**src/rtl/cpu_pkg.sv**
```systemverilog
// Shared types for the execute-side pipeline stages.
// Condition codes, flag bit positions and the ID/EX control bundle.
package cpu_pkg;

  typedef enum logic [3:0] {
    EQ = 4'b0000, NE = 4'b0001, CS = 4'b0010, CC = 4'b0011,
    MI = 4'b0100, PL = 4'b0101, VS = 4'b0110, VC = 4'b0111,
    HI = 4'b1000, LS = 4'b1001, GE = 4'b1010, LT = 4'b1011,
    GT = 4'b1100, LE = 4'b1101, AL = 4'b1110, NV = 4'b1111
  } cond_t;

  localparam int FLAG_N = 3;
  localparam int FLAG_Z = 2;
  localparam int FLAG_C = 1;
  localparam int FLAG_V = 0;

  typedef logic [2:0] aluctl_t;

  typedef struct packed {
    logic       valid;
    cond_t      cond;
    logic [1:0] flagW;
    logic       pcs;
    logic       regW;
    logic       memW;
    logic       memtoReg;
    logic       aluSrc;
    logic       branch;
    aluctl_t    aluCtl;
  } id_ex_t;

endpackage

```
**src/rtl/cond_exec_stage_cond_check.sv**
```systemverilog
// Condition-field evaluation against the architectural NZCV flags.
// Purely combinational.
module cond_check
  import cpu_pkg::*;
(
  input  logic [3:0] condE,
  input  logic [3:0] flags,
  output logic       condPass
);

  logic w_n, w_z, w_c, w_v;

  assign w_n = flags[FLAG_N];
  assign w_z = flags[FLAG_Z];
  assign w_c = flags[FLAG_C];
  assign w_v = flags[FLAG_V];

  always_comb begin
    condPass = 1'b1;
    unique case (cond_t'(condE))
      EQ: condPass = w_z;
      NE: condPass = ~w_z;
      CS: condPass = w_c;
      CC: condPass = ~w_c;
      MI: condPass = w_n;
      PL: condPass = ~w_n;
      VS: condPass = w_v;
      VC: condPass = ~w_v;
      HI: condPass = w_c & ~w_z;
      LS: condPass = ~w_c | w_z;
      GE: condPass = (w_n == w_v);
      LT: condPass = (w_n != w_v);
      GT: condPass = ~w_z & (w_n == w_v);
      LE: condPass = w_z | (w_n != w_v);
      AL: condPass = 1'b1;
      NV: condPass = 1'b1;
    endcase
  end

endmodule

```
**src/rtl/cond_exec_stage.sv**
```systemverilog
// ID/EX register, NZCV flags and condition-gated commit strobes.
// A taken PC write squashes the younger instruction behind it.
module cond_exec_stage
  import cpu_pkg::*;
(
  input  logic       clk,
  input  logic       reset,
  input  logic       hold,
  input  logic       flush,
  input  logic       validD,
  input  logic [3:0] condD,
  input  logic [1:0] flagWD,
  input  logic       pcsD,
  input  logic       regWD,
  input  logic       memWD,
  input  logic       memtoRegD,
  input  logic       aluSrcD,
  input  logic       branchD,
  input  logic [2:0] aluControlD,
  input  logic [3:0] aluFlags,
  output logic [2:0] aluControlE,
  output logic       aluSrcE,
  output logic       memtoRegE,
  output logic       condExE,
  output logic       regWriteE,
  output logic       memWriteE,
  output logic       pcSrcE,
  output logic [3:0] flags,
  output logic       squashD
);

  id_ex_t     r_e;
  id_ex_t     w_e_nxt;
  logic [3:0] r_flags;
  logic [3:0] w_flags_nxt;
  logic       w_pass;
  logic       w_commit;
  logic       w_unused;

  cond_check u_cond_check (
    .condE    (r_e.cond),
    .flags    (r_flags),
    .condPass (w_pass)
  );

  assign condExE     = r_e.valid & w_pass;
  assign w_commit    = condExE & ~hold;
  assign regWriteE   = r_e.regW & w_commit;
  assign memWriteE   = r_e.memW & w_commit;
  assign pcSrcE      = r_e.pcs & w_commit;
  assign squashD     = pcSrcE;
  assign aluControlE = r_e.aluCtl;
  assign aluSrcE     = r_e.aluSrc;
  assign memtoRegE   = r_e.memtoReg;
  assign flags       = r_flags;
  assign w_unused    = r_e.branch;

  always_comb begin
    w_e_nxt     = r_e;
    w_flags_nxt = r_flags;
    if (!hold) begin
      if (r_e.flagW[1] & condExE)
        w_flags_nxt[FLAG_N:FLAG_Z] = aluFlags[FLAG_N:FLAG_Z];
      if (r_e.flagW[0] & condExE)
        w_flags_nxt[FLAG_C:FLAG_V] = aluFlags[FLAG_C:FLAG_V];
      // pcSrcE already excludes hold, so a held redirect waits
      if (flush | pcSrcE) begin
        w_e_nxt = '0;
      end else begin
        w_e_nxt = '{
          valid:    validD,
          cond:     cond_t'(condD),
          flagW:    flagWD,
          pcs:      pcsD,
          regW:     regWD,
          memW:     memWD,
          memtoReg: memtoRegD,
          aluSrc:   aluSrcD,
          branch:   branchD,
          aluCtl:   aluControlD
        };
      end
    end
  end

  always_ff @(posedge clk or posedge reset) begin
    if (reset) begin
      r_e     <= '0;
      r_flags <= '0;
    end else begin
      r_e     <= w_e_nxt;
      r_flags <= w_flags_nxt;
    end
  end

endmodule

```
**config.mk**
```make
export PLATFORM = ihp-sg13g2
export DESIGN_NAME = cond_exec_stage
export DESIGN_NICKNAME = d
export VERILOG_FILES = /design/src/rtl/cpu_pkg.sv /design/src/rtl/cond_exec_stage_cond_check.sv /design/src/rtl/cond_exec_stage.sv
export SDC_FILE = /design/constraint.sdc
export NUM_CORES = 1
export LEC_CHECK = 0
export ABC_AREA = 1
export BUFFER_PORTS_ARGS = -buffer_cell sg13g2_buf_2
export CAP_MARGIN = 20
export CORE_ASPECT_RATIO = 1.75
export CORE_UTILIZATION = 25
export CTS_CLUSTER_DIAMETER = 50
export DETAILED_ROUTE_END_ITERATION = 16
export GPL_ROUTABILITY_DRIVEN = 0
export SYNTH_ARGS = -nofsm -noshare
export SYNTH_HDL_FRONTEND = slang
export SYNTH_SLANG_ARGS = --single-unit
```
**constraint.sdc**
```tcl
create_clock -name clk -period 1.5 [get_ports clk]
set_input_delay 0 -clock clk [delete_from_list [all_inputs] [get_ports clk]]
set_output_delay 0 -clock clk [all_outputs]
set_load 0.02 [all_outputs]
```
== After elaboration in Yosys (flattened, before gate mapping) ==
Index checks and enable logic that the tools add are counted.

* Memory bits (writable): 0
* Memories: 0
* Logic and storage cells: 51
* Input bits: 24
* Output and inout port bits: 14
* Memory bits (read-only): 0
* Register bits after elaboration: 19
* Bits in latches: 0

* Multiplexer cells: 2
* Bitwise logic cells: 17
* $mul: 0
* Divide/modulo/power cells: 0
* $add $sub $neg: 0
* Equal/unequal tests: 17
* Shift-type cells: 0
* Order comparisons: 0
* Reductions and logical operators: 4

{| class="wikitable"
|+ Operators by type and width
! kind !! count
|-
| equality test 4 bit (second input constant) || 8
|-
| equality test 4 x 3 -> 1 bit (second input constant) || 4
|-
| 2-to-1 mux 16 bit || 1
|-
| one-hot mux 1 bit (15 select lines) || 1
|-
| bitwise AND 1 bit || 9
|-
| equality test 4 x 2 -> 1 bit (second input constant) || 2
|-
| NOT 1 bit || 5
|-
| equality test 4 x 1 -> 1 bit (second input constant) || 1
|-
| logical NOT 4 bit || 1
|-
| AND reduction 2 bit || 2
|-
| OR 1 bit || 3
|-
| OR reduction 2 bit || 1
|-
| equality test 1 bit || 1
|-
| != test 1 bit || 1
|}

== Longest topological paths before layout ==
Gate-level depths: netlist of run 1.

* Depth in word-level cells: 8
* Gate-level depth with buffers: 14
* Mapped depth without buffers: 12

== Hierarchy ==
Synthesis of run 1 repeated with hierarchy kept, for this count alone.

* Cells, all modules: 149
* Area, all modules: 1994.0 um^2

{| class="wikitable"
|+ By module, submodules not included
! module !! cells an instance !! seq. area each (um^2) !! instances !! area each (um^2)
|-
| cond_exec_stage || 113 || 930.8 || 1 || 1680.1
|-
| cond_check || 36 || 0.0 || 1 || 313.9
|}

== Worst setup path after synthesis of run 1 ==
No wires, ideal clock.

* Path kind: reg-to-output
* Start: register r_flags[3], in the netlist flags[3]
* End: output squashD
* Setup slack: 366 ps
* Data required time: 1500 ps
* Arrival time: 1134 ps
* Stages on the path, launching flop included: 14
* Path buffers: 3
* Path through: dfrbpq_1 inv_2 nand2_2 nand3_1 nand2_1 nand2_2 nand2_2 nor2_2 nand2_2 nand4_1 buf_4 buf_8 inv_1 buf_1

* Word-level cells in the longest chain between the ends: 6
* Elaborated cells between the ends (all ways): 9
* Classes of those cells: eq/ne: 2; mux: 1; bitwise: 6

{| class="wikitable"
|+ Ends and longest elaborated chain
! what !! RTL line !! source
|-
| from (decl) || cond_exec_stage.sv:34 || <nowiki>logic [3:0] r_flags;</nowiki>
|-
| from (signal assigned) || cond_exec_stage.sv:92 || <nowiki>r_flags <= w_flags_nxt;</nowiki>
|-
| equality test 1 bit / != test 1 bit (equally long branches) || - ||
|-
| bitwise AND 1 bit / OR 1 bit (equally long branches) || cond_exec_stage_cond_check.sv:33, cond_exec_stage_cond_check.sv:34 ||
|-
| one-hot mux 1 bit (15 select lines) * || cond_exec_stage_cond_check.sv:20 || <nowiki>unique case (cond_t'(condE))</nowiki>
|-
| bitwise AND 1 bit * || cond_exec_stage.sv:46 || <nowiki>assign condExE = r_e.valid & w_pass;</nowiki>
|-
| bitwise AND 1 bit * || cond_exec_stage.sv:47 || <nowiki>assign w_commit = condExE & ~hold;</nowiki>
|-
| bitwise AND 1 bit * || cond_exec_stage.sv:50 || <nowiki>assign pcSrcE = r_e.pcs & w_commit;</nowiki>
|-
| to (decl) || cond_exec_stage.sv:29 || <nowiki>output logic squashD</nowiki>
|}

Mark *: on every way between the ends. The rest lies on a longest branch, timed or not.

== Worst setup path in the final report of run 1 ==
* Start: register r_e[12] (netlist name)
* End: output squashD

* Word-level cells in the longest chain between the ends: 6
* Elaborated cells between the ends (all ways): 21
* Classes of those cells: eq/ne: 15; mux: 1; bitwise: 3; reduce/logical: 2

{| class="wikitable"
|+ Ends and longest elaborated chain
! what !! RTL line !! source
|-
| from (decl) || cond_exec_stage.sv:32 || <nowiki>id_ex_t r_e;</nowiki>
|-
| from (signal assigned) || cond_exec_stage.sv:91 || <nowiki>r_e <= w_e_nxt;</nowiki>
|-
| equality test 4 bit || cond_exec_stage_cond_check.sv:20 ||
|-
| OR reduction 2 bit (no line) || - ||
|-
| one-hot mux 1 bit (15 select lines) * || cond_exec_stage_cond_check.sv:20 ||
|-
| bitwise AND 1 bit * || cond_exec_stage.sv:46 ||
|-
| bitwise AND 1 bit * || cond_exec_stage.sv:47 ||
|-
| bitwise AND 1 bit * || cond_exec_stage.sv:50 ||
|}

Marked as above.

==> impl_metrics.json, run 1 <==
{
  "start_util": 0.260,
  "p_comb_frac": 0.177,
  "hp-class": "primary input to flip-flop",
  "drtAntennaViolNets": 0,
  "avgRoutedWirePerCell_um": 20.2,
  "final_cell_mix": "nand2_1, buf_2, nand3_1",
  "grt-ovfl-total": 0,
  "worst_ep_arrival_time_ns": 1.22,
  "final_util": 0.313,
  "synth-seq-area-share": 0.449,
  "htreeDepth": 2,
  "synthCells": 148,
  "finClkSkew_ns": 0.00230,
  "crit_fanout": 7,
  "swShare": 0.218,
  "clkTransAtPathRegs_ns": 0.04,
  "grt_max_degree": 9,
  "rows": 31,
  "cts.sinks": 19,
  "setup_viol": 0,
  "slowest_delay_ns": 0.26,
  "p_sw_mw": 0.273,
  "grt_pass1_vias": 1011,
  "status": "finished, final reports clean",
  "grt_pass1_wl_um": 6150,
  "die_area_um2": 16100,
  "cp_top_family": "simple AND/OR/NAND/NOR gates",
  "synth_area_leader_cell": "dfrbpq_1",
  "core_um2": 7990,
  "rsz0062_at_grt": "false",
  "nWellTaps": 0,
  "vias": 984,
  "synth-main-ff-cell": "dfrbpq_1",
  "cts_tree": "built",
  "dp_hpwl_um": 3150,
  "worst_setup_path_start_kind": "flip-flop",
  "cts_buffers": 5,
  "power.density_nw_per_um2": 501,
  "yosys_register_bits": 19,
  "num_io_pins": 38,
  "slew_headroom": 0.916,
  "drive_above_1_share": 0.289,
  "maxCapViolations": 0,
  "area_growth_pct": 20.6,
  "cts_root_buf": "buf_4",
  "worst_pin_slew_ns": 0.211,
  "crit_type": "flip-flop to output port",
  "wl_um": 3980,
  "firstDrtPassIters": 2,
  "hold_violations": 0,
  "final_common_cell": "nand2_1",
  "final_nets": 222,
  "period_share": 0.816,
  "synth_area_per_cell_um2": 14.0,
  "fin_hold_ws_ns": 0.0321,
  "cpMaxStageDelayCell": "dfrbpq_1",
  "cp_cell_sequence": "inv_2 -> nand2_1 -> nand3_1 -> nand3_1 -> nand3_1 -> nand2_2 -> nand4_1 -> buf_4 -> inv_1 -> buf_2",
  "clk_latency_ns": 0.19,
  "drv_fanout": 0,
  "vias_per_cell": 4.99,
  "p_clk_frac": 0.190,
  "first_iter_violations": 36,
  "synth_nets": 172,
  "p_leak_nw": 348,
  "ys_top_cells_by_area": "dfrbpq_1, nand2_1, nand3_1, nor2b_1, buf_8",
  "cts_resized": 0,
  "internal_power_mw": 0.980,
  "critPathBufInv": 4,
  "placed_cell_area_um2": 2340,
  "die_h_um": 155,
  "maxSlewViolCount": 0,
  "worstPathRequired_ns": 1.50,
  "synth_cell_types": 20,
  "fillers": 576,
  "cts_buffer_depth": 2,
  "n_antenna_cell": 0,
  "timing.critical_path.to_type": "output port",
  "yosysWarningCount": 1,
  "crit_top_cell": "nand3_1",
  "period_minus_slack_ns": 1.22,
  "grt_usage": 0.0363,
  "timing.fmax_mhz": 817,
  "syn-cell-area_um2": 2070,
  "fp.dieW_um": 104,
  "p_seq_frac": 0.634,
  "port_buffers": 36,
  "synth_top_cell_area_share": 0.449,
  "vdd_drop_max_v": 0.00440,
  "design_area_um2": 2500,
  "setup-tns-final_ns": 0,
  "antenna_found_initial": 0,
  "drc": 0
}
## final timing paths
check / to / startpoint / cells past startpoint / slack, ns
worst min-delay path: memtoRegE / hold / 3 / 0.03
min in group asynchronous: r_e[13] / reset / 2 / 0.12
worst max register to register: aluSrcE / flags[3] / 12 / 0.29
worst max-delay path: squashD / r_e[12] / 10 / 0.28
max in group asynchronous: flags[3] / reset / 4 / 0.98
worst min register to register: aluControlE[0] / aluControlE[0] / 2 / 0.29
## through the flow
stage	power [mW]	cells	worst slack, ns
floorplan	0.944	148	0.366
global placement	1.02	185	0.148
detailed placement	1.02	185	0.156
CTS	1.27	195	0.124
global route	1.32	197	0.0817
finish	1.25	197	0.276
## flip-flops by register name (all words and copies together), names as in the netlist
name         flops
r_e             10
flags            4
aluControlE      3
aluSrcE          1
memtoRegE        1
## cell type report
class | count | area, µm² | area share
sequential | 19 | 931 | 0.372
inverter | 12 | 78.0 | 0.0312
multi-input combinational | 107 | 913 | 0.365
timing repair buffer | 53 | 501 | 0.200
clock inverter | 1 | 5.44 | 0.00218
clock buffer | 5 | 72.6 | 0.0290
## power groups by stage
stage	Sequential, mW	Combinational [mW]	Clock [mW]
3_5_place_dp	0.803	0.216	0
2_1_floorplan	0.807	0.137	0
3_3_place_gp	0.803	0.213	0
4_1_cts	0.797	0.224	0.245
5_1_grt	0.803	0.247	0.265
6_report	0.794	0.221	0.238
## cells by family after synthesis
logic type	share of synthesized area
and+or+nand+nor	0.416
buffers and inverters	0.111
DFF	0.449
AOI/OAI and AO/OA	0.0175
xor gates and xnor gates	0.00700
## Yosys cell counts (all sizes together) (2+ instances only)
library cell,instances
nand4,3
nor2b,17
nor2,6
inv,12
nand3,23
nand2,50
dfrbpq,19
a21oi,2
o21ai,2
buf,9
nor3,2
## routing by layer
| metal | routed length, µm | GRT usage |
|---|---|---|
| Metal5 | 0 | 0 |
| Metal4 | 17 | 0 |
| Metal3 | 1660 | 0.0542 |
| Metal2 | 2310 | 0.0966 |
## tightest hold or removal path, stage by stage
cell	delay, ns
buf_2	0.10
nand2_1	0.04
nand2_1	0.04
## timing repair
| action | in CTS | in global routing |
|---|---|---|
| hold buffers | 4 | 0 |
| setup buffers | 0 | 2 |
| hold endpoints to repair | 4 | 0 |
| endpoints found under the setup margin | 0 | 14 |
No activity file was read; power rests on OpenSTA's default activity.
==> inputs of run 2 (changes only) <==
clock period = 1.2 ns   (was 1.5 ns; I/O delays follow)
==> run 2 against run 1 <==
  * Critical path depth increased by 2
  * Worst hold slack got worse by 0.0090 ns
  * Non-clock buffer count increased by 10
  * Combinational power increased by 43%
  * Clock-buffer cell count unchanged
  * Utilization increased by 2.2 points
  * Largest cell class unchanged
==> impl_metrics.json, run 2 (synthesis gave the netlist of run 1 again) <==
{
  "vdd_drop_max_v": 0.00871,
  "grt_pass1_vias": 1073,
  "dp.cells": 186,
  "rsz0062_at_grt": "true",
  "slowest_delay_ns": 0.23,
  "grt_max_degree": 9,
  "grt_pass1_wl_um": 6370,
  "drive_above_1_share": 0.353,
  "setup-tns-final_ns": 0,
  "cp_top_family": "simple AND/OR/NAND/NOR gates",
  "power.density_nw_per_um2": 602,
  "worst_setup_path_start_kind": "flip-flop",
  "dp_hpwl_um": 3160,
  "drtAntennaViolNets": 0,
  "final_cell_mix": "nand2_1, buf_2, nand3_1",
  "cts_root_buf": "buf_4",
  "num_io_pins": 38,
  "final_nets": 232,
  "area_growth_pct": 29.0,
  "cts_buffer_depth": 2,
  "design_area_um2": 2680,
  "clk_latency_ns": 0.18,
  "grt_usage": 0.0378,
  "largest_register_ffs": 10,
  "status": "finished, final reports clean",
  "largest-register": "r_e",
  "cts_tree": "built",
  "worst_pin_slew_ns": 0.202,
  "worstPathRequired_ns": 1.20,
  "maxCapViolations": 0,
  "antenna_found_initial": 0,
  "first_iter_violations": 34,
  "finClkSkew_ns": 0.00129,
  "die_h_um": 155,
  "crit_type": "flip-flop to output port",
  "crit_top_cell": "nand2_2",
  "hold_violations": 0,
  "setup_viol": 0,
  "drc": 0,
  "die_area_um2": 16100,
  "slew_headroom": 0.920,
  "final_util": 0.335,
  "timing.fmax_mhz": 843,
  "port_buffers": 36,
  "timing.critical_path.to_type": "output port",
  "wl_um": 4200,
  "cpMaxStageDelayCell": "dfrbpq_2",
  "n_antenna_cell": 0,
  "crit_fanout": 5,
  "clkTransAtPathRegs_ns": 0.04,
  "final_cells": 207,
  "p_leak_nw": 340,
  "fp.dieW_um": 104,
  "final_common_cell": "nand2_1",
  "worst_ep_arrival_time_ns": 1.19,
  "start_util": 0.260,
  "maxSlewViolCount": 0,
  "period_minus_slack_ns": 1.19,
  "cts.sinks": 19,
  "vias": 1046,
  "vias_per_cell": 5.05,
  "avgRoutedWirePerCell_um": 20.3,
  "cp_cell_sequence": "inv_4 -> nand2_2 -> nand3_1 -> nand2_1 -> nand2_2 -> nand2_2 -> nor2_2 -> nand2_2 -> nand4_1 -> buf_2 -> inv_4 -> buf_8",
  "firstDrtPassIters": 4,
  "nWellTaps": 0,
  "htreeDepth": 2,
  "core_um2": 7990,
  "critPathBufInv": 4,
  "grt-ovfl-total": 0,
  "cts_buffers": 5,
  "period_share": 0.989,
  "drv_fanout": 0,
  "placed_cell_area_um2": 2340,
  "rows": 31,
  "hp-class": "primary input to flip-flop",
  "power_mw": 1.61
}
-- run 2: per-stage QoR --
stage / hold slack, ns / worst slack (ns)
5_1_grt: 0.0241 / -0.0849
6_report: 0.0231 / 0.0134
3_3_place_gp: 0.180 / 0.0293
4_1_cts: 0.0195 / 0.00174
3_5_place_dp: 0.181 / -0.00531
2_1_floorplan: 0.111 / 0.0659
-- run 2: layout make-up --
type	instances	area (µm²)
inverters	12	88.9
clock inverters	1	5.44
multi-input cells	107	934
flip-flops and latches	19	943
repair buffers	63	631
clock buffers	5	72.6
fillers	571	5310
-- run 2: final timing paths --
| kind | depth (start not counted) | startpoint | endpoint | slack [ns] |
|---|---|---|---|---|
| worst max-delay path | 12 | flags[3] | pcSrcE | 0.01 |
| worst min-delay path | 3 | hold | memtoRegE | 0.02 |
| worst max register to register | 13 | flags[3] | r_e[9] | 0.01 |
| worst min register to register | 2 | aluControlE[0] | aluControlE[0] | 0.29 |
| max in group asynchronous | 3 | reset | r_e[8] | 0.82 |
| min in group asynchronous | 2 | reset | memtoRegE | 0.14 |
-- run 2: timing repair --
action	CTS	global route
gates cloned	0	0
resized for setup	6	18
pin swaps	0	4
setup buffers	4	8
endpoints found under the setup margin	11	23
hold endpoints to repair	4	0
hold buffers	4	0
-- run 2: power breakdown --
group | switching (mW) | internal (mW)
logic | 0.163 | 0.153
registers | 0.0509 | 0.950
clock network | 0.139 | 0.155
total | 0.353 | 1.26
-- run 2: worst register-to-register path, stage by stage, from the launching register on --
cell and delay (ns):
dfrbpq_2 0.23, inv_4 0.04, nand2_2 0.04, nand3_1 0.10, nand2_1 0.06, nand2_2 0.05, nand2_2 0.03, nor2_2 0.03
nand2_2 0.04, nand4_1 0.13, buf_2 0.13, buf_4 0.09, nand3_1 0.04, nand2_1 0.04
-- run 2: per-layer routing --
layer	global-route usage	wire, µm	up-vias
Metal1	-	-	601
Metal2	0.0985	2410	431
Metal3	0.0578	1710	14
Metal4	0	74	0
Metal5	0	0	-
==> inputs of run 3 (changes only) <==
CORE_ASPECT_RATIO = unset   (was 1.75)
CORE_MARGIN = 22   (was unset)
CORE_UTILIZATION = 52   (was 25)
PLACE_DENSITY = 0.81   (was unset)
SLEW_MARGIN = 0   (was unset)
==> run 3 against run 2 <==
  * The run now ends with negative setup slack unresolved
  * Sequential cell count unchanged
  * Clock power decreased by 24%
  * Clock skew grew 0.0048 ns
  * Cell count rose by 0.97%
  * Fmax fell by 6.3%
  * Global-route usage increased by 2.0 points
  * Routed wire length is 3.6% higher
  * Die area decreased by 29%
  * Register-to-register slack worse by 0.08 ns
  * Clock-buffer cell count stayed put
  * Utilization increased by 37 points
  * Setup slack lost 0.079 ns
==> impl_metrics.json, run 3 (synthesis gave the netlist of run 1 again) <==
{
  "cpMaxStageDelayCell": "dfrbpq_2",
  "antenna_found_initial": 0,
  "dp_slack_ns": -0.0787,
  "slowest_delay_ns": 0.24,
  "final_cell_mix": "buf_2, nand2_1, nand3_1",
  "first_iter_violations": 55,
  "n_antenna_cell": 0,
  "crit_type": "flip-flop to flip-flop",
  "cts_tree": "built",
  "hp-class": "primary input to flip-flop",
  "worst_pin_slew_ns": 0.220,
  "grt_pass1_vias": 1088,
  "cts_buffers": 5,
  "timing.fmax_mhz": 790,
  "wl_um": 4350,
  "rows": 16,
  "htreeDepth": 2,
  "power.density_nw_per_um2": 579,
  "drc": 0,
  "worstPathRequired_ns": 1.26,
  "vias_per_cell": 5.32,
  "die_h_um": 107,
  "cts_root_buf": "buf_2",
  "num_io_pins": 38,
  "crit_fanout": 7,
  "setup_viol": 21,
  "period_share": 1.05,
  "grt_usage": 0.0582,
  "fin_hold_ws_ns": 0.0292,
  "firstDrtPassIters": 4,
  "worst_setup_path_start_kind": "flip-flop",
  "grt_max_degree": 9,
  "largest_register_ffs": 10,
  "drv_fanout": 0,
  "rsz0062_at_grt": "true",
  "vias": 1111,
  "period_minus_slack_ns": 1.27,
  "power_mw": 1.55,
  "finClkSkew_ns": 0.00609,
  "core_um2": 3800,
  "area_growth_pct": 28.7,
  "drtAntennaViolNets": 0,
  "final_util": 0.702,
  "start_util": 0.545,
  "nWellTaps": 0,
  "hold_violations": 0,
  "slew_headroom": 0.912,
  "setup-tns-final_ns": -0.537,
  "final_common_cell": "buf_2",
  "drive_above_1_share": 0.359,
  "maxCapViolations": 0,
  "vdd_drop_max_v": 0.00458,
  "die_area_um2": 11500,
  "cts.sinks": 19,
  "violations": "negative setup slack",
  "timing.critical_path.to_type": "flip-flop",
  "p_leak_nw": 88.9,
  "fillers": 191,
  "avgRoutedWirePerCell_um": 20.8,
  "worst_ep_arrival_time_ns": 1.33,
  "setup_slack_ns": -0.0660,
  "largest-register": "r_e",
  "grt_pass1_wl_um": 6900,
  "grt-ovfl-total": 0,
  "fp.dieW_um": 107,
  "port_buffers": 36,
  "dp_hpwl_um": 3230,
  "cp_cell_sequence": "buf_1 -> nor3_1 -> nand3_1 -> nand2_2 -> nor2_2 -> nand2_2 -> buf_1 -> buf_2 -> nand4_1 -> buf_2 -> o21ai_1",
  "clkTransAtPathRegs_ns": 0.06,
  "clk_latency_ns": 0.20,
  "status": "finished with violations",
  "final_nets": 234,
  "maxSlewViolCount": 0,
  "cts_buffer_depth": 2
}
==> run 3: report_power, final <==
part	internal, mW	switching [mW]	total (mW)
logic	0.156	0.171	0.327
registers	0.943	0.0540	0.997
clock network	0.0853	0.137	0.223
==> run 3: per-stage QoR <==
stage	area, µm²	instances
after floorplan	2070	148
after global placement	2330	185
after detailed placement	2330	185
after CTS	2530	200
after global routing	2670	209
final	2670	209
==> run 3: area by class of cell <==
type	count	area [µm²]	share of cell area
timing repair buffer	65	650	0.243
sequential	19	940	0.352
clock inverter	1	5.44	0.00204
clock buffer	5	45.4	0.0170
inverter	12	90.7	0.0340
multi-input combinational	107	938	0.351
==> run 3: worst max-delay path, delay by kind of cell (launching register included) <==
kind	cells	cell delay, ns
DFF	1	0.24
and+or+nand+nor	6	0.46
buffers and inverters	4	0.34
AOI/OAI and AO/OA	1	0.09
==> run 3: timing repair <==
item,in CTS,in global routing
setup buffers,7,9
setup endpoints to repair,19,24
endpoints found under the hold margin,4,0
hold buffers,4,0
pin swaps,4,5
gates resized for setup,12,14
==> run 3: layer usage <==
| layer | wire, µm | share of wire | global-route usage |
|---|---|---|---|
| Metal5 | 0 | 0 | 0 |
| Metal4 | 98 | 0.023 | 0.00176 |
| Metal3 | 1560 | 0.36 | 0.0682 |
| Metal2 | 2690 | 0.62 | 0.178 |
==> run 3: path summary, 6_finish.rpt <==
path / startpoint / cells past startpoint / end / slack [ns]
setup / recovery: r_e[12] / 11 / flags[1] / -0.07
hold / removal: pcsD / 4 / r_e[8] / 0.03
setup reg to reg: r_e[12] / 11 / flags[1] / -0.07
hold reg to reg: aluControlE[0] / 2 / aluControlE[0] / 0.30
max in group asynchronous: reset / 3 / r_e[7] / 0.78
min in group asynchronous: reset / 2 / aluSrcE / 0.13
